**src/rtl/seg7_pkg.sv**
```systemverilog
// Shared constants for the seven-segment scan driver: active-low digit patterns
// (bit 0 = segment a) and the counter width helper.
package seg7_pkg;

    localparam logic [6:0] SEG_0     = 7'h40;
    localparam logic [6:0] SEG_1     = 7'h79;
    localparam logic [6:0] SEG_2     = 7'h24;
    localparam logic [6:0] SEG_3     = 7'h30;
    localparam logic [6:0] SEG_4     = 7'h19;
    localparam logic [6:0] SEG_5     = 7'h12;
    localparam logic [6:0] SEG_6     = 7'h02;
    localparam logic [6:0] SEG_7     = 7'h78;
    localparam logic [6:0] SEG_8     = 7'h00;
    localparam logic [6:0] SEG_9     = 7'h10;
    localparam logic [6:0] SEG_BLANK = 7'h7F;

    // Bits needed to count 0..slots-1, never less than one.
    function automatic int unsigned slot_width(input int unsigned slots);
        int unsigned w;
        w = 1;
        while ((32'd1 << w) < slots) begin
            w = w + 1;
        end
        return w;
    endfunction

endpackage

```
**src/rtl/seg7_decode.sv**
```systemverilog
// BCD to active-low seven-segment pattern; codes 10-15 and the blank flag
// both turn every segment off.
module seg7_decode
    import seg7_pkg::*;
(
    input  logic [3:0] bcd,
    input  logic       blank,
    output logic [6:0] pattern_c
);

    always_comb begin
        pattern_c = SEG_BLANK;
        if (!blank) begin
            case (bcd)
                4'd0:    pattern_c = SEG_0;
                4'd1:    pattern_c = SEG_1;
                4'd2:    pattern_c = SEG_2;
                4'd3:    pattern_c = SEG_3;
                4'd4:    pattern_c = SEG_4;
                4'd5:    pattern_c = SEG_5;
                4'd6:    pattern_c = SEG_6;
                4'd7:    pattern_c = SEG_7;
                4'd8:    pattern_c = SEG_8;
                4'd9:    pattern_c = SEG_9;
                default: pattern_c = SEG_BLANK;
            endcase
        end
    end

endmodule

```
**src/rtl/seg7_scan_driver.sv**
```systemverilog
// Multiplexed common-anode display driver: snapshots BCD digits on load and
// scans them one slot at a time. Define SEG7_SCAN_LZ_BLANK_EN for leading-zero blanking.
module seg7_scan_driver
    import seg7_pkg::*;
#(
    parameter int unsigned DIGITS   = 4,
    parameter int unsigned PRESCALE = 50000
) (
    input  logic                clk,
    input  logic                grst,
    input  logic                enable,
    input  logic                load,
    input  logic [4*DIGITS-1:0] bcd_in,
    input  logic [DIGITS-1:0]   dp_in,
    output logic [DIGITS-1:0]   an,
    output logic [6:0]          seg,
    output logic                dp,
    output logic                frame_tick
);

    localparam int unsigned   PW         = slot_width(PRESCALE);
    localparam int unsigned   IW         = slot_width(DIGITS);
    localparam logic [PW-1:0] PRESC_LAST = PW'(PRESCALE - 1);
    localparam logic [IW-1:0] IDX_LAST   = IW'(DIGITS - 1);

    logic [PW-1:0]       presc;
    logic [IW-1:0]       idx;
    logic                load_q;
    logic [4*DIGITS-1:0] bcd_q;
    logic [DIGITS-1:0]   dp_q;
    logic [4*DIGITS-1:0] snap;
    logic [DIGITS-1:0]   snap_dp;
    logic                wrap_q;

    logic                slot_tick_c;
    logic                wrap_c;
    logic [3:0]          digit_c;
    logic                sel_dp_c;
    logic                blank_c;
    logic [DIGITS-1:0]   an_c;
    logic [DIGITS-1:0]   lz_c;
    logic [6:0]          seg_c;

    assign slot_tick_c = enable && (presc == PRESC_LAST);
    assign wrap_c      = slot_tick_c && (idx == IDX_LAST);

`ifdef SEG7_SCAN_LZ_BLANK_EN
    // Blank run of zeros from the top digit down; digit 0 is always shown.
    always_comb begin
        logic run;
        lz_c = '0;
        run  = 1'b1;
        for (int k = int'(DIGITS) - 1; k >= 1; k--) begin
            run     = run && (snap[4*k +: 4] == 4'd0);
            lz_c[k] = run;
        end
    end
`else
    assign lz_c = '0;
`endif

    // Select the scanned digit; anode stays off while the prescaler is 0.
    always_comb begin
        digit_c  = '0;
        sel_dp_c = 1'b0;
        blank_c  = 1'b0;
        an_c     = '1;
        for (int k = 0; k < int'(DIGITS); k++) begin
            if (idx == IW'(k)) begin
                digit_c  = snap[4*k +: 4];
                sel_dp_c = snap_dp[k];
                blank_c  = lz_c[k];
                an_c[k]  = (presc == '0);
            end
        end
    end

    seg7_decode u_decode (
        .bcd       (digit_c),
        .blank     (blank_c),
        .pattern_c (seg_c)
    );

    always_ff @(posedge clk) begin
        if (grst) begin
            presc      <= '0;
            idx        <= '0;
            load_q     <= 1'b0;
            bcd_q      <= '0;
            dp_q       <= '0;
            snap       <= '0;
            snap_dp    <= '0;
            wrap_q     <= 1'b0;
            an         <= '1;
            seg        <= SEG_BLANK;
            dp         <= 1'b1;
            frame_tick <= 1'b0;
        end else begin
            if (slot_tick_c) begin
                presc <= '0;
                idx   <= (idx == IDX_LAST) ? '0 : idx + IW'(1);
            end else if (enable) begin
                presc <= presc + PW'(1);
            end

            // Two-stage capture so the snapshot only changes as a whole word.
            load_q <= load;
            if (load) begin
                bcd_q <= bcd_in;
                dp_q  <= dp_in;
            end
            if (load_q) begin
                snap    <= bcd_q;
                snap_dp <= dp_q;
            end

            an         <= an_c;
            seg        <= seg_c;
            dp         <= ~sel_dp_c;
            wrap_q     <= wrap_c;
            frame_tick <= wrap_q;
        end
    end

endmodule

```
**config.mk**
```make
export PLATFORM = asap7
export DESIGN_NAME = seg7_scan_driver
export DESIGN_NICKNAME = d
export VERILOG_FILES = /design/src/rtl/seg7_pkg.sv /design/src/rtl/seg7_decode.sv /design/src/rtl/seg7_scan_driver.sv
export SDC_FILE = /design/constraint.sdc
export NUM_CORES = 1
export LEC_CHECK = 0
export BUFFER_PORTS_ARGS = -buffer_cell BUFx2_ASAP7_75t_R
export CORE_ASPECT_RATIO = 1.1
export CORE_MARGIN = 0.5
export CORE_UTILIZATION = 53
export CORNER = WC
export DETAILED_ROUTE_END_ITERATION = 7
export PLACE_DENSITY = 0.79
export SLEW_MARGIN = 20
export SYNTH_ARGS = -nofsm -noshare
export SYNTH_HDL_FRONTEND = slang
export SYNTH_SLANG_ARGS = --single-unit
```
**constraint.sdc**
```tcl
# times in ps, capacitances in fF
create_clock -name clk -period 406 [get_ports clk]
set_input_delay 20.3 -clock clk [delete_from_list [all_inputs] [get_ports clk]]
set_output_delay 20.3 -clock clk [all_outputs]
set_load 2 [all_outputs]
```
==> results of run 1 <==
==> worst max path at each step <==
| stage | to | from | slack (ps) |
|---|---|---|---|
| 2_1_floorplan | presc[15] | presc[4] | -5 |
| 3_3_place_gp | seg[6] | idx[0] | 24 |
| 3_5_place_dp | seg[3] | idx[0] | 18 |
| 4_1_cts | seg[3] | idx[0] | 8 |
| 5_1_grt | seg[3] | idx[0] | -1 |
| 6_report | seg[3] | idx[0] | 3 |
==> layout make-up <==
class                           count  area [um^2]
Clock buffer                       13         1.39
Multi-Input combinational cell    201         20.5
Clock inverter                      1       0.0729
Tap cell                           74         2.16
Sequential cell                    73         21.3
Inverter                           65         2.87
Fill cell                         491         36.3
Timing Repair Buffer               87         6.58
==> worst max-delay path, stage by stage, from the launching register on <==
cell and delay (ps):
DFFHQNx1 107, BUFx6f 43, NAND2x1 15, OA211x2 64
OR4x1 78, AO21x1 42, AO221x1 47
==> synthesized netlist by cell type, types with 2 or more instances <==
library cell,count
AND4x1,3
BUFx3,2
OR4x1,10
BUFx6f,2
AOI21x1,2
BUFx2,56
OAI22x1,2
NOR2x1,4
NAND2x1,55
OR2x2,6
INVx1,64
XOR2x2,4
AO21x1,10
XNOR2x2,2
AND2x2,10
DFFHQNx1,73
OR3x1,11
AND3x1,14
OAI21x1,9
AO221x1,3
OR5x1,4
OA211x2,48
==> registers in the layout (all words and copies together), names as in the netlist <==
register    cells
bcd_q          16
presc          16
snap           16
seg             7
an              4
dp_q            4
snap_dp         4
idx             2
dp              1
frame_tick      1
load_q          1
wrap_q          1
==> layer usage <==
| layer | global-route usage (%) | wire [um] | vias up | part of all wire (%) |
|---|---|---|---|---|
| M7 | 0 | 0 | - | 0 |
| M6 | 0 | 0 | 0 | 0 |
| M5 | 2.94 | 18 | 0 | 2.7 |
| M4 | 2.37 | 52 | 18 | 7.8 |
| M3 | 15.6 | 337 | 132 | 50 |
| M2 | 17.2 | 263 | 1569 | 39 |
| M1 | - | - | 1344 | - |
==> power by group <==
group	leakage [nW]	internal (mW)	switching [mW]
clock network	24.2	0.0459	0.0531
registers	205	0.176	0.00438
logic	424	0.0235	0.0194
==> logic make-up (layout without fill, tap and decap cells) <==
family	Yosys count	after routing	share of synthesized area, %
buffers and inverters	125	166	15.0
AO/OA/AOI/OAI	76	76	17.8
flip-flops	73	73	43.2
XOR/XNOR	7	7	2.31
AND/OR/NAND/NOR	118	118	21.6
==> repair_timing <==
item / in CTS / in global routing
setup buffers: 0 / 2
hold buffers: 24 / 0
endpoints found under the hold margin: 31 / 0
resized for setup: 0 / 1
setup endpoints to repair: 0 / 2
==> cells in the final DEF, fill, tap and decap left out, types with 10 or more instances in the layout <==
master	Yosys	layout
AND2x2	10	10
INVx1	64	63
OR3x1	11	11
OR4x1	10	10
BUFx2	56	90
OA211x2	48	48
DFFHQNx1	73	72
AND3x1	14	14
AO21x1	10	10
NAND2x1	55	55
==> key figures, run 1 <==
Status
  – Status: finished, final reports clean

Timing
  – WHS: 9.40 ps
  – Worst slew pin tran: 238 ps
  – Slew HR: 25.6%
  – Final hold viol count: 0
  – Final Max Slew Viols: 0
  – Unrepaired setup endpoints after global routing: true
  – Fmax: 2.48 GHz
  – Fin Clk Skew: 9.17 ps
  – Final period util: 99.2%
  – Final min period: 403 ps
  – Setup ws final: 3.44 ps
  – Post-Route Setup TNS: 0 ps
  – Final setup fails: 0

Synthesis
  – Synth top area cells: DFFHQNx1 43%, OA211x2 11%, NAND2x1 9.8%
  – Top FF cell, synth: DFFHQNx1
  – Mean area per synthesized cell: 0.123 um^2
  – Share of the synthesized area in the top cell type: 43.2%
  – Ys async rst share: 0%
  – Synthesized instance count: 399
  – Syn Nets: 423
  – Synth area leader: DFFHQNx1
  – Post-Syn Area: 49.2 um^2
  – Seq/Total Area, Yosys: 43.2%
  – Warnings from Yosys: 1
  – #FFs+latches synth: 73
  – Synth cell types: 27

Clocking
  – Root Buffer: BUFx2
  – CTS clk-pin slew, worst paths: 53 ps
  – Clock sink count: 73
  – H-tree lvl count: 3
  – Worst-case clock buffer depth: 2
  – CTS tree: built
  – Total CTS buffers: 9
  – Clock Latency Late Sink: 95 ps

Route
  – First-pass DRT Iterations: 4
  – Initial drt markers: 111
  – Remaining DRCs: 0
  – Via density: 5.96
  – DR WL/cell: 1.30 um
  – Routed wire length: 670 um
  – ANT nets after route: 0
  – Vias: 3063

Power
  – Pwr Density: 5880 nW/um^2
  – Leakage: 653 nW
  – VDD IR max: 0.00141 V
  – Total power: 0.323 mW

Placed design
  – Final GP Congestion: 0.549
  – Area after DPL: 51.4 um^2
  – Placed cells: 472
  – Port Buf Inserts: 36
  – Post-DP HPWL: 487 um
  – DP Worst Slack: 17.6 ps

Finish
  – Layout Cells excl Fill: 514
  – N_diodes: 0
  – Final Util: 60.2%
  – Share of layout cells above drive strength 1: 40.0%
  – Layout Area Growth over Synthesis: 11.5%
  – Final instance area: 54.9 um^2
  – Layout net count: 461

Floorplanning
  – Initial core utilization: 54.0%
  – I/O pin count: 37
  – Die X: 10.2 um
  – Rows: 37
  – Core Area: 91.2 um^2
  – Full die area: 113 um^2
  – Die Y: 11.1 um

Worst setup path
  – CP Data Arrival Time: 493 ps
  – Req. time, crit path: 496 ps
  – Startpoint types: flop
  – R2R depth: 6
  – Setup Crit Path Kind: reg -> reg
  – Reg2reg start: idx[0]
  – R2R Setup Slk: 3 ps
  – Capturing point of the worst reg2reg path: seg[3]
  – CP Capture Type: flop
  – Crit Path Max Fanout: 6

Global route
  – GRT Util Overall: 7.80%
  – Vias in the first global route: 2873
  – First-pass GRT wire length: 1130 um
  – Largest net degree at the start of global routing: 42
  – Gr ovfl total: 0

Hold path
  – Hold Crit Class: in -> reg
  – WHS Path Cells: 5
  – Worst min-delay path endpoint: presc[1]
  – Hold Path Origin: enable

Job
  – Max Cap Viol: 0
Power figures use the tool's default switching activity.
==> run 2, diff against run 1 <==
CELL_PAD_IN_SITES_DETAIL_PLACEMENT = 1   (was unset)
CELL_PAD_IN_SITES_GLOBAL_PLACEMENT = 1   (was unset)
CORE_UTILIZATION = 42   (was 53)
TNS_END_PERCENT = 50   (was unset)
==> key figures, run 2 (same netlist as run 1, synthesis figures left out) <==
Status
  – Status: finished, final reports clean

Timing
  – Final Max Slew Viols: 0 (unchanged)
  – Final setup fails: 0 (unchanged)
  – Final hold viol count: 0 (unchanged)
  – Slew HR: 50.1% (+25 points)
  – Final min period: 399 ps (-3.61 ps)
  – Fmax: 2.51 GHz (+0.90%)
  – Unrepaired setup endpoints after global routing: true
  – Worst slew pin tran: 160 ps (-78.4 ps)
  – Fin Clk Skew: 5.55 ps (-3.62 ps)
  – Final period util: 98.3% (-0.89 points)

Power
  – Leakage: 662 nW (+1.3%)
  – VDD IR max: 0.00198 V (+41%)
  – Total power: 0.332 mW (+2.9%)
  – Pwr Density: 5980 nW/um^2 (+1.7%)

Worst setup path
  – CP peak stage delay: 91 ps (-16 ps)
  – CP Capture Type: flop
  – Reg2reg start: idx[0]
  – R2R Setup Slk: 7 ps (+4 ps)
  – Worst setup path startpoint: idx[0]
  – Req. time, crit path: 491 ps (-5 ps)
  – Setup Crit Path Kind: reg -> reg
  – Crit Path Max Fanout: 13 (+7)
  – Cell Chain, Critical Path: BUFx6f > NAND2x1 > OA211x2 > OR4x1 > AO21x1 > AO221x1
  – Crit-path slowest cell: DFFHQNx1
  – Startpoint types: flop
  – CP Data Arrival Time: 484 ps (-8 ps)

Clocking
  – Cts repair resizes: 0 (unchanged)
  – Root Buffer: BUFx4
  – Clock sink count: 73 (unchanged)
  – Clock Latency Late Sink: 90 ps (-4 ps)
  – CTS tree: built
  – Total CTS buffers: 9 (unchanged)
  – Worst-case clock buffer depth: 2 (unchanged)
  – H-tree lvl count: 3 (unchanged)
  – CTS clk-pin slew, worst paths: 34 ps (-19 ps)

Placed design
  – Final GP Congestion: 0.532 (-3.1%)
  – Port Buf Inserts: 36 (unchanged)
  – Placed cells: 478 (+1.3%)
  – Post-DP HPWL: 514 um (+5.7%)

Global route
  – Largest net degree at the start of global routing: 43 (+2.4%)
  – First-pass GRT wire length: 1210 um (+6.4%)
  – Gr ovfl total: 0 (unchanged)
  – Vias in the first global route: 2896 (+0.80%)
  – GRT Util Overall: 6.73% (-1.1 points)

Floorplanning
  – I/O pin count: 37 (unchanged)
  – Full die area: 140 um^2 (+24%)
  – Initial core utilization: 43.4% (-11 points)
  – Core Area: 114 um^2 (+25%)
  – Rows: 41 (+11%)
  – Die Y: 12.4 um (+11%)
  – Die X: 11.3 um (+11%)

Finish
  – Largest regs: bcd_q: 16 flops, presc: 16 flops, snap: 16 flops
  – N_diodes: 0 (unchanged)
  – FF+latch area: 21.3 um^2 (unchanged)
  – Number of fill cells in the layout: 770 (+57%)
  – Area of the multi-input gates: 20.5 um^2 (unchanged)
  – Share of layout cells above drive strength 1: 40.3% (+0.27 points)
  – Layout Cells excl Fill: 524 (+1.9%)
  – Layout net count: 461 (unchanged)
  – Commonest non-fill, non-tap cell in the layout: BUFx2
  – Most frequent cells in the layout: 82 x BUFx2, 72 x DFFHQNx1, 63 x INVx1, 55 x NAND2x1, 48 x OA211x2
  – Layout Area Growth over Synthesis: 12.8%

Route
  – ANT nets after route: 0 (unchanged)
  – Routed wire length: 739 um (+10%)
  – DR WL/cell: 1.41 um (+8.2%)
  – Remaining DRCs: 0 (unchanged)
  – First-pass DRT Iterations: 5 (+1)
  – Vias: 3115 (+1.7%)
  – Via density: 5.94 (-0.24%)
  – Initial drt markers: 106 (-4.5%)

Job
  – Max Cap Viol: 0 (unchanged)

Hold path
  – Hold Path Origin: bcd_in[7]
  – Hold Crit Class: in -> reg
==> run 2: cell types whose count changed in the layout (fill, tap and decap cells not counted) <==
cell / previous run / this run
BUFx5: 1 / 0
BUFx4f: 1 / 2
INVx3: 1 / 2
BUFx2: 90 / 82
BUFx4: 0 / 9
==> run 2: where the power goes <==
group	switching, mW	internal [mW]
combinational	0.0203	0.0237
sequential	0.00378	0.177
clock	0.0557	0.0515
==> run 2: final timing paths <==
path | cells past startpoint | to
setup / recovery | 6 | seg[6]
hold / removal | 4 | bcd_q[7]
setup reg to reg | 6 | seg[6]
hold reg to reg | 1 | frame_tick
==> run 2: worst max-delay path, delay by kind of cell, from the launching register on <==
family / cells / cell delay, ps
AO/OA/AOI/OAI: 3 / 160
AND/OR/NAND/NOR: 2 / 97
flip-flops: 1 / 91
buffers and inverters: 1 / 43
==> run 2: repair_timing <==
item,in CTS,in global routing
hold buffers,16,7
setup buffers,0,5
hold endpoints to repair,23,8
setup endpoints to repair,0,2
==> run 2: per-layer routing <==
layer	vias up	routed length, um	track usage (%)
M6	0	0	0
M3	85	367	12.7
M5	0	19	3.05
M2	1666	320	15.6
M4	18	31	1.74
M7	-	0	0
M1	1346	-	-
==> run 2: stage by stage <==
step / setup WS, ps / util (%) / TNS, ps / area [um^2] / hold slack, ps
after floorplan: -5.35 / - / -9.73 / 49.2 / 54.9
after CTS: 5.59 / 47.7 / 0 / 54.2 / 0.424
after detailed placement: 12.6 / 45.2 / 0 / 51.4 / 70.4
after global routing: -5.09 / 48.9 / -6.85 / 55.5 / 0.395
final: 7.05 / 48.9 / 0 / 55.5 / 3.96
after global placement: 25.0 / 45.2 / 0 / 51.4 / 70.9
==> run 2: final cells by class <==
cell class,count,share of cell area (%)
sequential,73,38.3
multi-input combinational,201,37.0
timing repair buffer,87,12.2
inverter,65,5.17
tap,82,4.30
clock buffer,14,2.70
clock inverter,2,0.262
==> run 3, diff against run 2 <==
CORE_UTILIZATION = 50   (was 42)
PLACE_DENSITY = 0.88   (was 0.79)
clock period = 480 ps   (was 406 ps; I/O delays follow)
==> key figures, run 3 (same netlist as run 1, synthesis figures left out) <==
Worst setup path
  – Cell family with most CP delay: simple AND/OR/NAND/NOR gates
  – Capturing point of the worst reg2reg path: presc[15]
  – CP peak stage delay: 114 ps (+22 ps)
  – CP Data Arrival Time: 521 ps (+36 ps)
  – Critical path's most frequent cell: OR3x1
  – Crit-path slowest cell: DFFHQNx1
  – R2R Setup Slk: 37 ps (+30 ps)
  – Startpoint types: flop
  – CP Capture Type: flop
  – Buffers & Inverters on Critical Path: 0 (-1)
  – Crit Path Max Fanout: 6 (-7)
  – Reg2reg start: presc[4]
  – Cell Chain, Critical Path: OR3x1 > OR5x1 > OR3x1 > XOR2x2 > AND2x2
  – R2R depth: 5 (-1)
  – Req. time, crit path: 558 ps (+66 ps)
  – Setup Crit Path Kind: reg -> reg

Power
  – Internal: 0.197 mW (-22%)
  – Switching share of total power: 26.0% (+2.0 points)
  – Clk network pwr share: 28.8% (-3.5 points)
  – Comb pwr share: 14.0% (+0.6 points)
  – Flop pwr share: 57.2% (+2.8 points)
  – VDD IR max: 0.00158 V (-20%)
  – Leakage: 625 nW (-5.6%)
  – Total power: 0.267 mW (-20%)
  – Pwr Density: 4960 nW/um^2 (-17%)
  – NetSw: 0.0693 mW (-13%)

Timing
  – Slew HR: 57.0% (+6.9 points)
  – Unrepaired setup endpoints after global routing: false
  – Final hold viol count: 0 (unchanged)
  – Final Max Slew Viols: 0 (unchanged)
  – Worst slew pin tran: 138 ps (-22.1 ps)
  – Final min period: 443 ps (+44.0 ps)
  – Fin Clk Skew: 9.60 ps (+4.04 ps)
  – Fmax: 2.26 GHz (-9.9%)
  – Setup ws final: 37.1 ps (+30.0 ps)
  – Final period util: 92.3% (-6.0 points)
  – Post-Route Setup TNS: 0 ps (unchanged)
  – Final setup fails: 0 (unchanged)

Route
  – DR WL/cell: 1.46 um (+3.3%)
  – Initial drt markers: 131 (+24%)
  – ANT nets after route: 0 (unchanged)
  – Routed wire length: 730 um (-1.2%)
  – Remaining DRCs: 0 (unchanged)
  – Vias: 3015 (-3.2%)
  – Via density: 6.02 (+1.2%)
  – First-pass DRT Iterations: 4 (-1)

Status
  – Status: finished, final reports clean

Finish
  – Largest regs: bcd_q: 16 flops, presc: 16 flops, snap: 16 flops
  – Share of layout cells above drive strength 1: 37.9% (-2.4 points)
  – FF+latch area: 21.3 um^2 (unchanged)
  – Most frequent cells in the layout: 76 x BUFx2, 72 x DFFHQNx1, 63 x INVx1, 55 x NAND2x1, 48 x OA211x2
  – N_diodes: 0 (unchanged)
  – Layout net count: 444 (-3.7%)
  – Area of the multi-input gates: 20.5 um^2 (unchanged)
  – Commonest non-fill, non-tap cell in the layout: BUFx2
  – Layout Cells excl Fill: 501 (-4.4%)
  – Number of fill cells in the layout: 673 (-13%)
  – Layout Area Growth over Synthesis: 9.48%

Placed design
  – Placed cells: 455 (-4.8%)
  – Port Buf Inserts: 36 (unchanged)
  – DP Worst Slack: 48.5 ps (+35.9 ps)
  – Final GP Congestion: 0.520 (-2.3%)
  – Post-DP HPWL: 503 um (-2.1%)

Clocking
  – Total CTS buffers: 9 (unchanged)
  – CTS clk-pin slew, worst paths: 56 ps (+21 ps)
  – CTS tree: built
  – Cts repair resizes: 0 (unchanged)
  – Worst-case clock buffer depth: 2 (unchanged)
  – Root Buffer: BUFx2
  – Clock sink count: 73 (unchanged)
  – Clock Latency Late Sink: 98 ps (+7 ps)
  – H-tree lvl count: 3 (unchanged)

Floorplanning
  – Core Area: 96.4 um^2 (-15%)
  – Initial core utilization: 51.1% (+7.7 points)
  – Full die area: 119 um^2 (-15%)
  – Rows: 38 (-7.3%)
  – Die X: 10.5 um (-7.6%)
  – Die Y: 11.4 um (-7.7%)
  – I/O pin count: 37 (unchanged)

Hold path
  – WHS Path Cells: 5 (+1)
  – Hold Crit Class: in -> reg
  – Hold Path Origin: enable
  – Worst min-delay path endpoint: presc[1]

Global route
  – Vias in the first global route: 2942 (+1.6%)
  – Largest net degree at the start of global routing: 42 (-2.3%)
  – First-pass GRT wire length: 1210 um (about the same)
  – Gr ovfl total: 0 (unchanged)
  – GRT Util Overall: 7.75% (+1.0 points)

Job
  – Max Cap Viol: 0 (unchanged)
run 3: cell count changes in the layout (fill, tap and decap cells not counted), moves of 2 or more:
cell    previous run  this run
BUFx10             3         5
BUFx2             82        76
BUFx3              3         1
BUFx4              9         0
BUFx4f             2         0
BUFx6f             2         0
run 3: cell type report:
class                      count  share of cell area (%)
sequential                    73                    39.5
multi-input combinational    201                    38.1
timing repair buffer          70                    10.5
inverter                      65                    5.33
tap                           76                    4.11
clock buffer                  12                    1.87
clock inverter                 4                   0.595
run 3: worst max-delay path by stage:
stage	cells past startpoint	slack [ps]	startpoint	to
after detailed placement	5	48	presc[4]	presc[15]
after floorplan	5	66	presc[4]	presc[15]
after global placement	5	59	presc[4]	presc[15]
after CTS	5	38	presc[4]	presc[15]
final	5	37	presc[4]	presc[15]
after global routing	5	26	presc[4]	presc[15]
run 3: tightest hold or removal path, delay by kind of cell:
family          cells  cell delay, ps
compound gates      1              16
buf+inv             3              72
simple gates        1              25
run 3: metal layers:
layer	global-route usage (%)	wire length (um)
M2	16.2	295
M3	15.8	375
M4	2.16	37
M5	3.72	22
M6	0	0
M7	0	0
run 3: timing repair:
action / 4_1_cts / 5_1_grt
setup buffers: 0 / 0
hold endpoints to repair: 31 / 3
hold buffers: 24 / 2
run 3: power groups by stage:
stage          Sequential, mW  Combinational, mW  Clock [mW]
4_1_cts                 0.154             0.0349      0.0777
3_5_place_dp            0.160             0.0323           0
6_report                0.153             0.0374      0.0769
2_1_floorplan           0.158             0.0325           0
3_3_place_gp            0.160             0.0318           0
5_1_grt                 0.153             0.0397      0.0833
run 3: metrics by stage:
stage / hold WS, ps / utilization, % / area, um^2
floorplan: 58.6 / - / 49.2
global placement: 72.2 / 51.7 / 49.9
detailed placement: 72.8 / 51.7 / 49.9
CTS: 5.41 / 54.9 / 52.9
global route: 1.40 / 55.9 / 53.9
finish: 9.54 / 55.9 / 53.9
